### config.mk
export PLATFORM = asap7
export DESIGN_NAME = ps2_scancode
export DESIGN_NICKNAME = d
export VERILOG_FILES = /design/src/rtl/ps2_pkg.sv /design/src/rtl/ps2_event_fifo.sv /design/src/rtl/ps2_scancode.sv
export SDC_FILE = /design/constraint.sdc
export NUM_CORES = 1
export LEC_CHECK = 0
export BUFFER_PORTS_ARGS = -buffer_cell BUFx2_ASAP7_75t_R
export CAP_MARGIN = 15
export CORE_ASPECT_RATIO = 0.6
export CORE_UTILIZATION = 43
export CORNER = TC
export CTS_BUF_LIST = BUFx4_ASAP7_75t_R BUFx8_ASAP7_75t_R BUFx16f_ASAP7_75t_R
export DETAILED_ROUTE_END_ITERATION = 12
export GPL_ROUTABILITY_DRIVEN = 0
export PLACE_DENSITY = 0.68
export SETUP_SLACK_MARGIN = 2.0
export SYNTH_ARGS = -nofsm -noshare
export SYNTH_HDL_FRONTEND = slang
export SYNTH_SLANG_ARGS = --single-unit
### constraint.sdc
# times in ps, capacitances in fF
create_clock -name clk -period 330 [get_ports clk]
set_clock_uncertainty 20 [all_clocks]
set_input_delay 66 -clock clk [delete_from_list [all_inputs] [get_ports clk]]
set_output_delay 66 -clock clk [all_outputs]
set_load 1 [all_outputs]
### src/rtl/ps2_pkg.sv
// Shared Set-2 scancode constants, decoder state and key-event type for ps2_scancode.
package ps2_pkg;

  localparam logic [7:0] SC_EXT     = 8'hE0;
  localparam logic [7:0] SC_BRK     = 8'hF0;
  localparam logic [7:0] SC_PAUSE   = 8'hE1;
  localparam logic [7:0] SC_ACK     = 8'hFA;
  localparam logic [7:0] SC_BAT     = 8'hAA;
  localparam logic [7:0] SC_ECHO    = 8'hEE;
  localparam logic [7:0] SC_RESEND  = 8'hFE;
  localparam logic [7:0] SC_OVR_LO  = 8'h00;
  localparam logic [7:0] SC_OVR_HI  = 8'hFF;

  // Bytes after E1 that make up the rest of the pause sequence.
  localparam logic [2:0] PAUSE_TAIL = 3'd7;

  typedef enum logic [2:0] {
    ST_IDLE,
    ST_EXT,
    ST_BRK,
    ST_EXT_BRK,
    ST_PAUSE
  } ps2_state_e;

  typedef struct packed {
    logic [7:0] code;
    logic       ext;
    logic       rel;
  } ps2_ev_t;

  localparam int EV_W = $bits(ps2_ev_t);

  function automatic logic is_proto(input logic [7:0] b);
    return (b == SC_ACK) || (b == SC_BAT) || (b == SC_ECHO) || (b == SC_RESEND);
  endfunction

endpackage

### src/rtl/ps2_event_fifo.sv
// First-word-fall-through key-event FIFO; a push into a full FIFO succeeds only
// when a pop happens in the same cycle.
module ps2_event_fifo
  import ps2_pkg::*;
#(
  parameter int DEPTH = 4
) (
  input  logic            clk,
  input  logic            rst,
  input  logic            push,
  input  logic [EV_W-1:0] wdata,
  input  logic            pop,
  output logic [EV_W-1:0] rdata,
  output logic            full,
  output logic            empty,
  output logic            push_ok
);

  localparam int AW = $clog2(DEPTH);

  logic [EV_W-1:0] mem [DEPTH];
  logic [AW:0]     wr_ptr, rd_ptr;
  logic            do_pop;

  assign empty   = (wr_ptr == rd_ptr);
  assign full    = (wr_ptr[AW] != rd_ptr[AW]) && (wr_ptr[AW-1:0] == rd_ptr[AW-1:0]);
  assign do_pop  = pop & ~empty;
  assign push_ok = push & (~full | do_pop);
  // Head reads zero while empty so the event outputs are clean out of reset.
  assign rdata   = empty ? '0 : mem[rd_ptr[AW-1:0]];

  always_ff @(posedge clk) begin
    if (rst) begin
      wr_ptr <= '0;
      rd_ptr <= '0;
    end else begin
      if (push_ok) wr_ptr <= wr_ptr + (AW+1)'(1);
      if (do_pop)  rd_ptr <= rd_ptr + (AW+1)'(1);
    end
  end

  always_ff @(posedge clk) begin
    if (push_ok) mem[wr_ptr[AW-1:0]] <= wdata;
  end

endmodule

### src/rtl/ps2_scancode.sv
// Set-2 scancode decoder: strips E0/F0/E1 prefixes and queues key events.
// Define TYPEMATIC_FILTER_EN to drop repeated makes of a key already held.
module ps2_scancode
  import ps2_pkg::*;
#(
  parameter int DEPTH = 4,
  parameter int ERR_W = 8
) (
  input  logic             clk,
  input  logic             rst,
  input  logic [7:0]       byte_in,
  input  logic             byte_valid,
  input  logic             frame_err,
  output logic [7:0]       ev_code,
  output logic             ev_ext,
  output logic             ev_rel,
  output logic             ev_valid,
  input  logic             ev_ready,
  output logic [7:0]       last_make,
  output logic             overflow,
  output logic             kb_overrun,
  output logic [ERR_W-1:0] err_cnt
);

  ps2_state_e state, state_nxt;
  logic [2:0] skip_cnt, skip_nxt;
  logic       dec_push, push, push_ok, err_inc, ovr_set;
  logic       fifo_full, fifo_empty;
  ps2_ev_t    dec_ev, head;

  always_ff @(posedge clk) begin
    if (rst) begin
      state    <= ST_IDLE;
      skip_cnt <= '0;
    end else begin
      state    <= state_nxt;
      skip_cnt <= skip_nxt;
    end
  end

  always_comb begin
    state_nxt = state;
    skip_nxt  = skip_cnt;
    dec_push  = 1'b0;
    dec_ev    = '{byte_in, 1'b0, 1'b0};
    err_inc   = 1'b0;
    ovr_set   = 1'b0;
    if (byte_valid) begin
      if (frame_err) begin
        state_nxt = ST_IDLE;
        skip_nxt  = '0;
        err_inc   = 1'b1;
      end else if (state == ST_PAUSE) begin
        // Pause tail bytes are swallowed whatever their value.
        if (skip_cnt <= 3'd1) begin
          dec_push  = 1'b1;
          dec_ev    = '{SC_PAUSE, 1'b1, 1'b0};
          state_nxt = ST_IDLE;
          skip_nxt  = '0;
        end else begin
          skip_nxt = skip_cnt - 3'd1;
        end
      end else if (byte_in == SC_OVR_LO || byte_in == SC_OVR_HI) begin
        state_nxt = ST_IDLE;
        ovr_set   = 1'b1;
      end else if (!is_proto(byte_in)) begin
        unique case (state)
          ST_IDLE: begin
            if (byte_in == SC_EXT) state_nxt = ST_EXT;
            else if (byte_in == SC_BRK) state_nxt = ST_BRK;
            else if (byte_in == SC_PAUSE) begin
              state_nxt = ST_PAUSE;
              skip_nxt  = PAUSE_TAIL;
            end else dec_push = 1'b1;
          end
          ST_EXT: begin
            if (byte_in == SC_BRK) state_nxt = ST_EXT_BRK;
            else if (byte_in != SC_EXT) begin
              dec_push  = 1'b1;
              dec_ev    = '{byte_in, 1'b1, 1'b0};
              state_nxt = ST_IDLE;
            end
          end
          ST_BRK: begin
            dec_push  = 1'b1;
            dec_ev    = '{byte_in, 1'b0, 1'b1};
            state_nxt = ST_IDLE;
          end
          ST_EXT_BRK: begin
            dec_push  = 1'b1;
            dec_ev    = '{byte_in, 1'b1, 1'b1};
            state_nxt = ST_IDLE;
          end
          default: state_nxt = ST_IDLE;
        endcase
      end
    end
  end

`ifdef TYPEMATIC_FILTER_EN
  logic [511:0] held;
  logic [8:0]   key;
  logic         filt;

  assign key  = {dec_ev.ext, dec_ev.code};
  // The pause event has no break, so it never enters the held map.
  assign filt = (state != ST_PAUSE);
  assign push = dec_push & ~(filt & ~dec_ev.rel & held[key]);

  always_ff @(posedge clk) begin
    if (rst || ovr_set) held <= '0;
    else if (dec_push && filt) held[key] <= ~dec_ev.rel;
  end
`else
  assign push = dec_push;
`endif

  ps2_event_fifo #(.DEPTH(DEPTH)) u_fifo (
    .clk     (clk),
    .rst     (rst),
    .push    (push),
    .wdata   (dec_ev),
    .pop     (ev_ready),
    .rdata   (head),
    .full    (fifo_full),
    .empty   (fifo_empty),
    .push_ok (push_ok)
  );

  assign ev_code  = head.code;
  assign ev_ext   = head.ext;
  assign ev_rel   = head.rel;
  assign ev_valid = ~fifo_empty;

  always_ff @(posedge clk) begin
    if (rst) begin
      last_make  <= '0;
      overflow   <= 1'b0;
      kb_overrun <= 1'b0;
      err_cnt    <= '0;
    end else begin
      if (push_ok && !dec_ev.rel) last_make <= dec_ev.code;
      if (push && !push_ok) overflow <= 1'b1;
      if (ovr_set) kb_overrun <= 1'b1;
      if (err_inc && err_cnt != '1) err_cnt <= err_cnt + ERR_W'(1);
    end
  end

  logic unused_full;
  assign unused_full = fifo_full;

endmodule
==> metrics.txt, run 1 <==
Gate power share 32.3%; post-route ant nets 0; crit path kind register to output port; Seq/Total Area, Yosys between 30 and 40%; min cycle time layout 356 ps; FF-to-FF End u_fifo.mem[3][4]; WP data required ~240 ps; Tcrit/Tclk final 108%; synthesis-to-layout area growth 17.7%; post-synthesis compound-gate area fraction 24.7%; Mapped Nets 470; Reg power frac a little under half; n_diodes 0; switching fraction of total power between 30 and 40%; top_reg_cell synth DFFHQNx1; RSZ-0062 raised after global routing yes; CP max FO 5; peak supply drop around 4700 uV; Via density around 7.4; Mapped Cells 457; Clock Latency Late Sink ~65 ps; Mapped Avg Cell Area 0.129 sq um; FF-to-FF setup slack 18 ps; clock-pin slew on the worst setup and hold paths ~24 ps; total grt overflow 0; ratio of total power to cell area roughly 12000 nW/um^2; reg2reg start state[2]; PortBufs between 40 and 50; setup TNS -231 ps; Residual DRC 0; outcome complete, but fails checks; # setup viols final 10; clk sinks ~70; WP data arrival around 270 ps; Root Buffer BUFx4; die area approximately 190 sq um; Cell variety after synth 42; fmax about 2.8 GHz; CTS Buf Count 9; IO Pins 42; HP Class input port to register; chip width between 15 and 20 um; vias in the first global route 4054; final count of hold timing violations 0; Synth async-reset ratio 0%; Max Cap Violations 0; DRT iter0 DRCs roughly 110; r2r worst-path depth 8; most frequent cells in the layout 71 x DFFHQNx1, 56 x BUFx3, 55 x INVx1, 37 x AND4x1, 37 x AOI21x1; Starting Density between 40% and 50%; fin util 51.5%; simple-gate share of the synthesized area 26.9%; final WL about 1.3 mm; Clock power frac between 20% and 30%; maximum clock insertion buffer count 2; wire per inst 2.13 um; die height approximately 11 um; failing checks negative setup slack; XOR/XNOR Fraction of Synth Area under 10%; CTS tree done; largest net degree at the start of global routing a little over 40; max-slew violations 0; global-route wire length before repair about 2.0 mm; Tot GR Track Use 8.24%; Static Leak ~67 nW; Int Pwr ~0.56 mW; proportion of layout cells with a drive suffix above 1 roughly two fifths; Worst setup EP type output port; H-tree depth 3; cell area after synthesis ~59 sq um; dpl hpwl around 950 um; Yosys reg bits between 70 and 80; Worst-Margin Slew 89.3 ps; row count 33; crit path to ev_code[2]; Net Sw Power about 0.25 mW; synth warn 1; final worst setup slack -25.7 ps; drt pass-1 iters 4; Rel. slew slack between 70% and 80%; via count roughly 4500; CP Launch Type register; Net count, final around 550; core area roughly 130 sq um; combinational family with the most area after synthesis simple AND/OR/NAND/NOR gates; Adder-Cell Fraction of Synth Area 0%; commonest non-fill, non-tap cell in the layout DFFHQNx1
-- state kept, by name, summed over array words and instances (netlist names), named ones only --
signal / cells
u_fifo.rd_ptr: 3
err_cnt: 8
state: 3
kb_overrun: 1
overflow: 1
u_fifo.wr_ptr: 3
skip_cnt: 3
last_make: 8
u_fifo.mem: 40
-- power by group through the flow --
stage	Sequential (mW)	Combinational [mW]	Clock [mW]
final	0.384	0.260	0.162
after global routing	0.388	0.273	0.169
after CTS	0.384	0.249	0.162
after detailed placement	0.397	0.234	0
after global placement	0.395	0.232	0
after floorplan	0.392	0.180	0
-- what timing repair did --
item,CTS,global route
resized for setup,11,16
setup endpoints to repair,11,18
gates cloned,1,5
pin swaps,2,2
hold buffers,0,0
setup buffers,5,4
-- cell type report --
cell class                 count  area [sq um]
clock buffer                  11          1.12
fill                         674          65.1
tap                           66          1.92
multi-input combinational    292          32.0
inverter                      56          2.48
clock inverter                 5         0.394
timing repair buffer         108          10.3
sequential                    72          21.0
-- through the flow --
| stage | hold slack (ps) | std cells | power [mW] | setup slack (ps) | area, sq um |
|---|---|---|---|---|---|
| after global routing | 27.3 | 610 | 0.830 | -32.7 | 69.2 |
| after detailed placement | 33.3 | 579 | 0.631 | -13.2 | 65.3 |
| after CTS | 26.0 | 601 | 0.796 | -22.0 | 67.7 |
| final | 28.5 | 610 | 0.806 | -25.7 | 69.2 |
| after floorplan | 31.6 | 457 | 0.572 | 2.23 | 58.8 |
| after global placement | 33.0 | 579 | 0.628 | -10.6 | 65.3 |
-- cell usage after synthesis, types with 2 or more instances --
cell type	count	area, sq um
DFFHQNx1	72	21.0
INVx1	55	2.41
AND4x1	37	3.78
AOI21x1	37	4.32
NAND2x1	32	2.80
OA211x2	22	2.57
BUFx2	19	1.39
NOR2x1	17	1.49
OA21x2	16	1.63
AND5x1	15	1.75
AND2x2	13	1.14
AND3x1	13	1.14
AO21x2	13	1.33
AO21x1	12	1.05
OR3x1	11	0.962
BUFx3	10	0.875
OAI21x1	8	0.933
OR4x1	7	0.714
XNOR2x2	6	0.962
BUFx6f	5	0.729
AO31x2	4	0.933
AOI211x1	4	0.700
OR2x2	3	0.262
AO221x1	2	0.292
BUFx4f	2	0.233
NAND2x2	2	0.292
NAND3x1	2	0.321
NOR3x1	2	0.321
OA31x2	2	0.437
XNOR2x1	2	0.350
-- kinds of logic after synthesis --
family / count (synthesis)
AND/OR/NAND/NOR: 161
AO/OA/AOI/OAI: 122
buffers and inverters: 93
flip-flops: 72
XOR/XNOR: 9
-- worst max-delay path, stage by stage (launching register included) --
cell,delay (ps)
DFFHQNx2,67
BUFx6f,26
BUFx12f,19
NAND2x1,8
OA211x2,35
OA21x2,27
BUFx3,19
-- metal layers --
metal,vias up,wire length (um),GRT usage [%]
M1,1773,-,-
M6,0,0,0
M7,-,0,0
M2,2437,573,22.3
M3,294,529,13.4
M5,0,28,2.15
M4,33,166,2.93
-- how the worst min path moves through the flow --
stage                           startpoint                to  slack, ps  depth (start not counted)
final                                  rst        err_cnt[7]         29                          3
after global routing                   rst        err_cnt[7]         27                          3
after CTS                              rst        err_cnt[6]         26                          3
after detailed placement  u_fifo.mem[2][8]  u_fifo.mem[2][8]         33                          1
after global placement    u_fifo.mem[2][2]  u_fifo.mem[2][2]         33                          1
after floorplan           u_fifo.mem[2][0]  u_fifo.mem[2][0]         32                          1
No activity file was read; power rests on OpenSTA's default activity.
==> run 2, diff against run 1 <==
- ABC_AREA: default -> 1
==> metrics.txt, run 2 <==
failing checks negative setup slack; largest net degree at the start of global routing 22 (-46%); setup TNS -121 ps (+110 ps); crit path kind register to output port; Worst setup EP type output port; Yosys reg bits 72 (unchanged); final worst setup slack -14.6 ps (+11.0 ps); H-tree depth 3 (unchanged); WP data arrival 259 ps (-11 ps); reg2reg start u_fifo.rd_ptr[2]; Critical Path, Cell by Cell XOR2x2 > NOR2x1 > AND2x4 > BUFx6f > AOI21x1 > BUFx3; FF-to-FF setup slack 9 ps (-9 ps); Clock Latency Late Sink 63 ps (-2 ps); biggest area consumer among synthesized cells DFFHQNx1; # setup viols final 11 (+1); row count 35 (+6.1%); DRT iter0 DRCs 87 (-20%); drt pass-1 iters 4 (unchanged); maximum clock insertion buffer count 2 (unchanged); slowest cell on the critical path DFFHQNx1; Tot GR Track Use 7.37% (-0.87 points); Mapped Avg Cell Area 0.131 sq um (+1.6%); FF/Latch Area 21.0 sq um (about the same); Synth async-reset ratio 0% (unchanged); area post-placement 73.6 sq um (+13%); n_diodes 0 (unchanged); CTS Buf Count 9 (unchanged); Tcrit/Tclk final 104% (-3.3 points); proportion of layout cells with a drive suffix above 1 33.5% (-6.4 points); Crit path buffers/inverters 2 (-1); max-slew violations 0 (unchanged); final WL 1.23 mm (-5.2%); Root Buffer BUFx4; WP data required 244 ps (about the same); Crit path largest cell delay 59 ps (-8 ps); synth warn 1 (unchanged); Mapped Nets 528 (+12%); Rel. slew slack 65.5% (-6.6 points); vias in the first global route 4271 (+5.4%); Largest register FFs 40 (unchanged); PortBufs 41 (unchanged); Via density 6.78 (-8.8%); top cells by area, synth DFFHQNx1 31%, NAND3x1 12%, AO21x1 10%; count leader, synth AO21x1; Seq/Total Area, Yosys 31.2% (-4.5 points); Max Cap Violations 0 (unchanged); CP Launch Type register; Hold WS 23.7 ps (-4.80 ps); Critical Path Source u_fifo.wr_ptr[1]; Cells after DPL 647 (+12%); fmax 2.90 GHz (+3.2%); chip width 18.1 um (+6.2%); HP Class input port to register; final count of hold timing violations 0 (unchanged); Starting Density 44.2% (+0.47 points); peak supply drop 5170 uV (+9.2%); Tot Pwr 0.836 mW (+3.7%); die height 11.7 um (+5.7%); Residual DRC 0 (unchanged); Post-synth top cells 77 x AO21x1, 72 x DFFHQNx1, 51 x NAND3x1; M3 GRT Util 13.6% (+0.19 points); clk sinks 72 (unchanged); dpl hpwl 954 um (+0.17%); CP max FO 5 (unchanged); Finished Layout Cells 667 (+9.3%); CTS tree done; top_reg_cell synth DFFHQNx1; RSZ-0062 raised after global routing yes; ratio of total power to cell area 11000 nW/um^2 (-5.9%); Worst-Margin Slew 111 ps (+21.2 ps); Synth top area share 31.2% (-4.5 points); min cycle time layout 345 ps (-11.0 ps); most frequent cells in the layout 77 x AO21x1, 72 x DFFHQNx1, 51 x NAND3x1, 47 x BUFx3; FF-to-FF End u_fifo.mem[2][1]; IO Pins 42 (unchanged); area of the multi-input gates 39.5 sq um (+24%); clock-pin slew on the worst setup and hold paths 23 ps (about the same); GR peak layer M2; DP Worst Slack -16.4 ps (-3.18 ps); Cell variety after synth 35 (-17%); CP Depth 6 (unchanged); outcome complete, but fails checks; post-route ant nets 0 (unchanged); commonest non-fill, non-tap cell in the layout AO21x1; M4 usage 1.97% (-0.96 points); global-route wire length before repair 2.02 mm (+2.1%); fin util 50.2% (-1.4 points); final instance area 76.3 sq um (+10%); crit path to ev_code[7]; via count 4522 (-0.33%); Net count, final 605 (+9.6%); M2 Use GR 19.0% (-3.3 points); Mapped Cells 515 (+13%); total grt overflow 0 (unchanged); CP delay by family, top flip-flops; die area 212 sq um (+12%); Filler cells 768 (+14%); Static Leak 70.2 nW (+4.1%); wire per inst 1.84 um (-13%); synthesis-to-layout area growth 13.4%; core area 152 sq um (+13%); r2r worst-path depth 8 (unchanged); cell area after synthesis 67.3 sq um (+14%)
==> run 2: cell count changes in the layout (fill, tap and decap cells not counted), sizes merged, moves of 13 or more <==
cell   before  now
NOR2       18   31
AND4       38    0
AO21       25   88
NAND2      34   68
OA211      22    0
OAI21       8   22
AND5       15    1
NAND3       2   52
==> run 2: logic make-up after synthesis <==
logic type	after synthesis	synth area share, %
XOR/XNOR	6	1.43
flip-flops	72	31.2
AO/OA/AOI/OAI	156	23.7
AND/OR/NAND/NOR	191	33.4
buffers and inverters	90	10.3
==> run 2: final cells by class <==
type                    count  area share (%)
multi-input cells         353            51.8
flip-flops and latches     72            27.5
repair buffers             99            11.9
inverters                  57            3.61
well taps                  70            2.68
clock buffers              14            2.26
clock inverters             2           0.153
==> run 2: worst register-to-register path: cells and delay by family (launching register included) <==
| kind | cells | stage delay (ps) |
|---|---|---|
| buf+inv | 3 | 76 |
| compound gates | 2 | 51 |
| flops | 1 | 59 |
| xor+xnor | 1 | 41 |
| simple gates | 2 | 61 |
==> run 2: worst min-delay path by stage <==
stage | start | to | slack (ps) | cells after the start
floorplan | err_cnt[4] | err_cnt[4] | 31 | 1
global placement | err_cnt[4] | err_cnt[4] | 33 | 1
detailed placement | err_cnt[4] | err_cnt[4] | 33 | 1
CTS | ev_ready | u_fifo.rd_ptr[0] | 22 | 3
global route | ev_ready | u_fifo.rd_ptr[0] | 21 | 3
finish | ev_ready | register | 24 | 3
==> run 2: timing repair <==
action                                  4_1_cts  5_1_grt
setup buffers                                 2        1
gates resized for setup                      11       10
hold buffers                                  0        0
endpoints found under the setup margin       10       16
pin swaps                                     4        3
cloned                                        1        0
==> run 2: report_power, final <==
part	leakage [nW]	switching [mW]	internal [mW]	total (mW)
Clock	2.29	0.0892	0.0968	0.186
Combinational	52.0	0.145	0.133	0.278
Sequential	16.0	0.0275	0.345	0.373
==> run 2: metal layers <==
layer | share of wire (%) | wire length (um)
M2 | 45 | 555
M5 | 2.2 | 27
M6 | 0 | 0
M3 | 46 | 565
M4 | 6.7 | 82
M7 | 0 | 0
==> run 3, diff against run 2 <==
- SKIP_CTS_REPAIR_TIMING: default -> 1
==> metrics.txt, run 3 (synthesized netlist as in run 2, its figures left out) <==
total grt overflow 0 (unchanged); Clock power frac 22.4% (+0.2 points); # setup viols final 10 (-1); Filler cells 766 (-0.26%); CTS tree done; clock-pin slew on the worst setup and hold paths 23 ps (about the same); failing checks negative setup slack; Static Leak 69.5 nW (-1.1%); Gate power share 32.8% (-0.4 points); WP data arrival 260 ps (about the same); Cells after DPL 647 (unchanged); Tcrit/Tclk final 105% (+0.41 points); area of the multi-input gates 39.5 sq um (unchanged); fmax 2.89 GHz (-0.39%); proportion of layout cells with a drive suffix above 1 33.2% (-0.34 points); Largest register FFs 40 (unchanged); wire per inst 1.85 um (+0.29%); Worst setup EP type output port; n_diodes 0 (unchanged); core area 152 sq um (unchanged); CTS Buf Count 9 (unchanged); via count 4479 (-0.95%); HP Class input port to register; Rel. slew slack 65.4% (about the same); Net count, final 602 (-0.50%); post-route ant nets 0 (unchanged); maximum clock insertion buffer count 2 (unchanged); Clock Latency Late Sink 63 ps (about the same); synthesis-to-layout area growth 12.8%; vias in the first global route 4259 (-0.28%); IO Pins 42 (unchanged); FF/Latch Area 21.0 sq um (unchanged); clk sinks 72 (unchanged); area post-placement 73.6 sq um (unchanged); CP Launch Type register; most frequent cells in the layout 77 x AO21x1, 72 x DFFHQNx1, 51 x NAND3x1, 45 x INVx1, 45 x NAND2x1; Crit path largest cell delay 59 ps (about the same); RSZ-0062 raised after global routing yes; slowest cell on the critical path DFFHQNx1; final count of hold timing violations 0 (unchanged); DRT iter0 DRCs 89 (+2.3%); largest net degree at the start of global routing 22 (unchanged); outcome complete, but fails checks; global-route wire length before repair 2.02 mm (-0.25%); row count 35 (unchanged); peak supply drop 5180 uV (+0.21%); worst hold stages 3 (unchanged); Int Pwr 0.570 mW (-0.81%); Critical Path, Cell by Cell XOR2x2 > NOR2x1 > AND2x4 > BUFx6f > AOI21x1 > BUFx3; commonest non-fill, non-tap cell in the layout AO21x1; Max Cap Violations 0 (unchanged); dpl hpwl 954 um (unchanged); chip width 18.1 um (unchanged); Reg power frac 44.8% (+0.3 points); Finished Layout Cells 664 (-0.45%); min cycle time layout 346 ps (+1.34 ps); CP max FO 5 (unchanged); r2r worst-path depth 8 (unchanged); Root Buffer BUFx4; switching fraction of total power 31.4% (+0.12 points); final instance area 75.9 sq um (-0.48%); Via density 6.75 (-0.50%); die area 212 sq um (unchanged); H-tree depth 3 (unchanged); crit path kind register to output port; PortBufs 41 (unchanged); ratio of total power to cell area 10900 nW/um^2 (-0.17%); Residual DRC 0 (unchanged); final WL 1.23 mm (-0.16%); Starting Density 44.2% (unchanged); Net Sw Power 0.261 mW (-0.28%); WP data required 244 ps (about the same); drt pass-1 iters 4 (unchanged); Tot GR Track Use 7.35% (-0.020 points); die height 11.7 um (unchanged); final worst setup slack -16.0 ps (-1.34 ps); max-slew violations 0 (unchanged); Worst-Margin Slew 111 ps (+0.203 ps)
-- run 3: critical path: cells and delay by family (launching register included) --
family,cells,cell delay [ps]
buf+inv,2,41
flops,1,59
simple gates,2,36
compound gates,1,17
xor+xnor,1,41
-- run 3: through the flow --
| stage | TNS (ps) | worst slack [ps] | hold slack, ps | utilization, % | total power [mW] |
|---|---|---|---|---|---|
| 2_1_floorplan | 0 | 12.4 | 31.4 | - | 0.608 |
| 5_1_grt | -237 | -26.5 | 20.9 | 49.9 | 0.859 |
| 3_5_place_dp | -569 | -16.4 | 33.2 | 48.4 | 0.652 |
| 6_report | -133 | -16.0 | 23.6 | 49.9 | 0.831 |
| 4_1_cts | -409 | -43.4 | 22.2 | 49.6 | 0.829 |
| 3_3_place_gp | -406 | -12.7 | 33.0 | 48.4 | 0.646 |
-- run 3: cell type report --
class / count / share of cell area (%)
clock buffers: 14 / 2.27
clock inverters: 2 / 0.154
inverters: 57 / 3.63
multi-input cells: 353 / 52.1
flip-flops and latches: 72 / 27.7
well taps: 70 / 2.69
repair buffers: 96 / 11.5
-- run 3: metal layers --
| layer | vias up | track usage, % | wire length [um] |
|---|---|---|---|
| M1 | 1845 | - | - |
| M2 | 2428 | 19.0 | 548 |
| M3 | 168 | 13.4 | 565 |
| M4 | 38 | 1.97 | 84 |
| M5 | 0 | 1.56 | 29 |
| M6 | 0 | 0 | 0 |
| M7 | - | 0 | 0 |
-- run 3: power groups by stage --
stage | combinational [mW] | clock (mW) | sequential (mW)
2_1_floorplan | 0.229 | 0 | 0.380
3_3_place_gp | 0.263 | 0 | 0.383
3_5_place_dp | 0.267 | 0 | 0.384
4_1_cts | 0.268 | 0.188 | 0.373
5_1_grt | 0.287 | 0.197 | 0.376
6_report | 0.272 | 0.186 | 0.373
-- run 3: path summary, 6_finish.rpt --
path / start / slack (ps) / to
setup reg to reg: u_fifo.rd_ptr[2] / 9 / u_fifo.mem[2][1]
hold / removal: ev_ready / 24 / register
setup / recovery: u_fifo.wr_ptr[1] / -16 / ev_code[7]
hold reg to reg: err_cnt[4] / 33 / err_cnt[4]
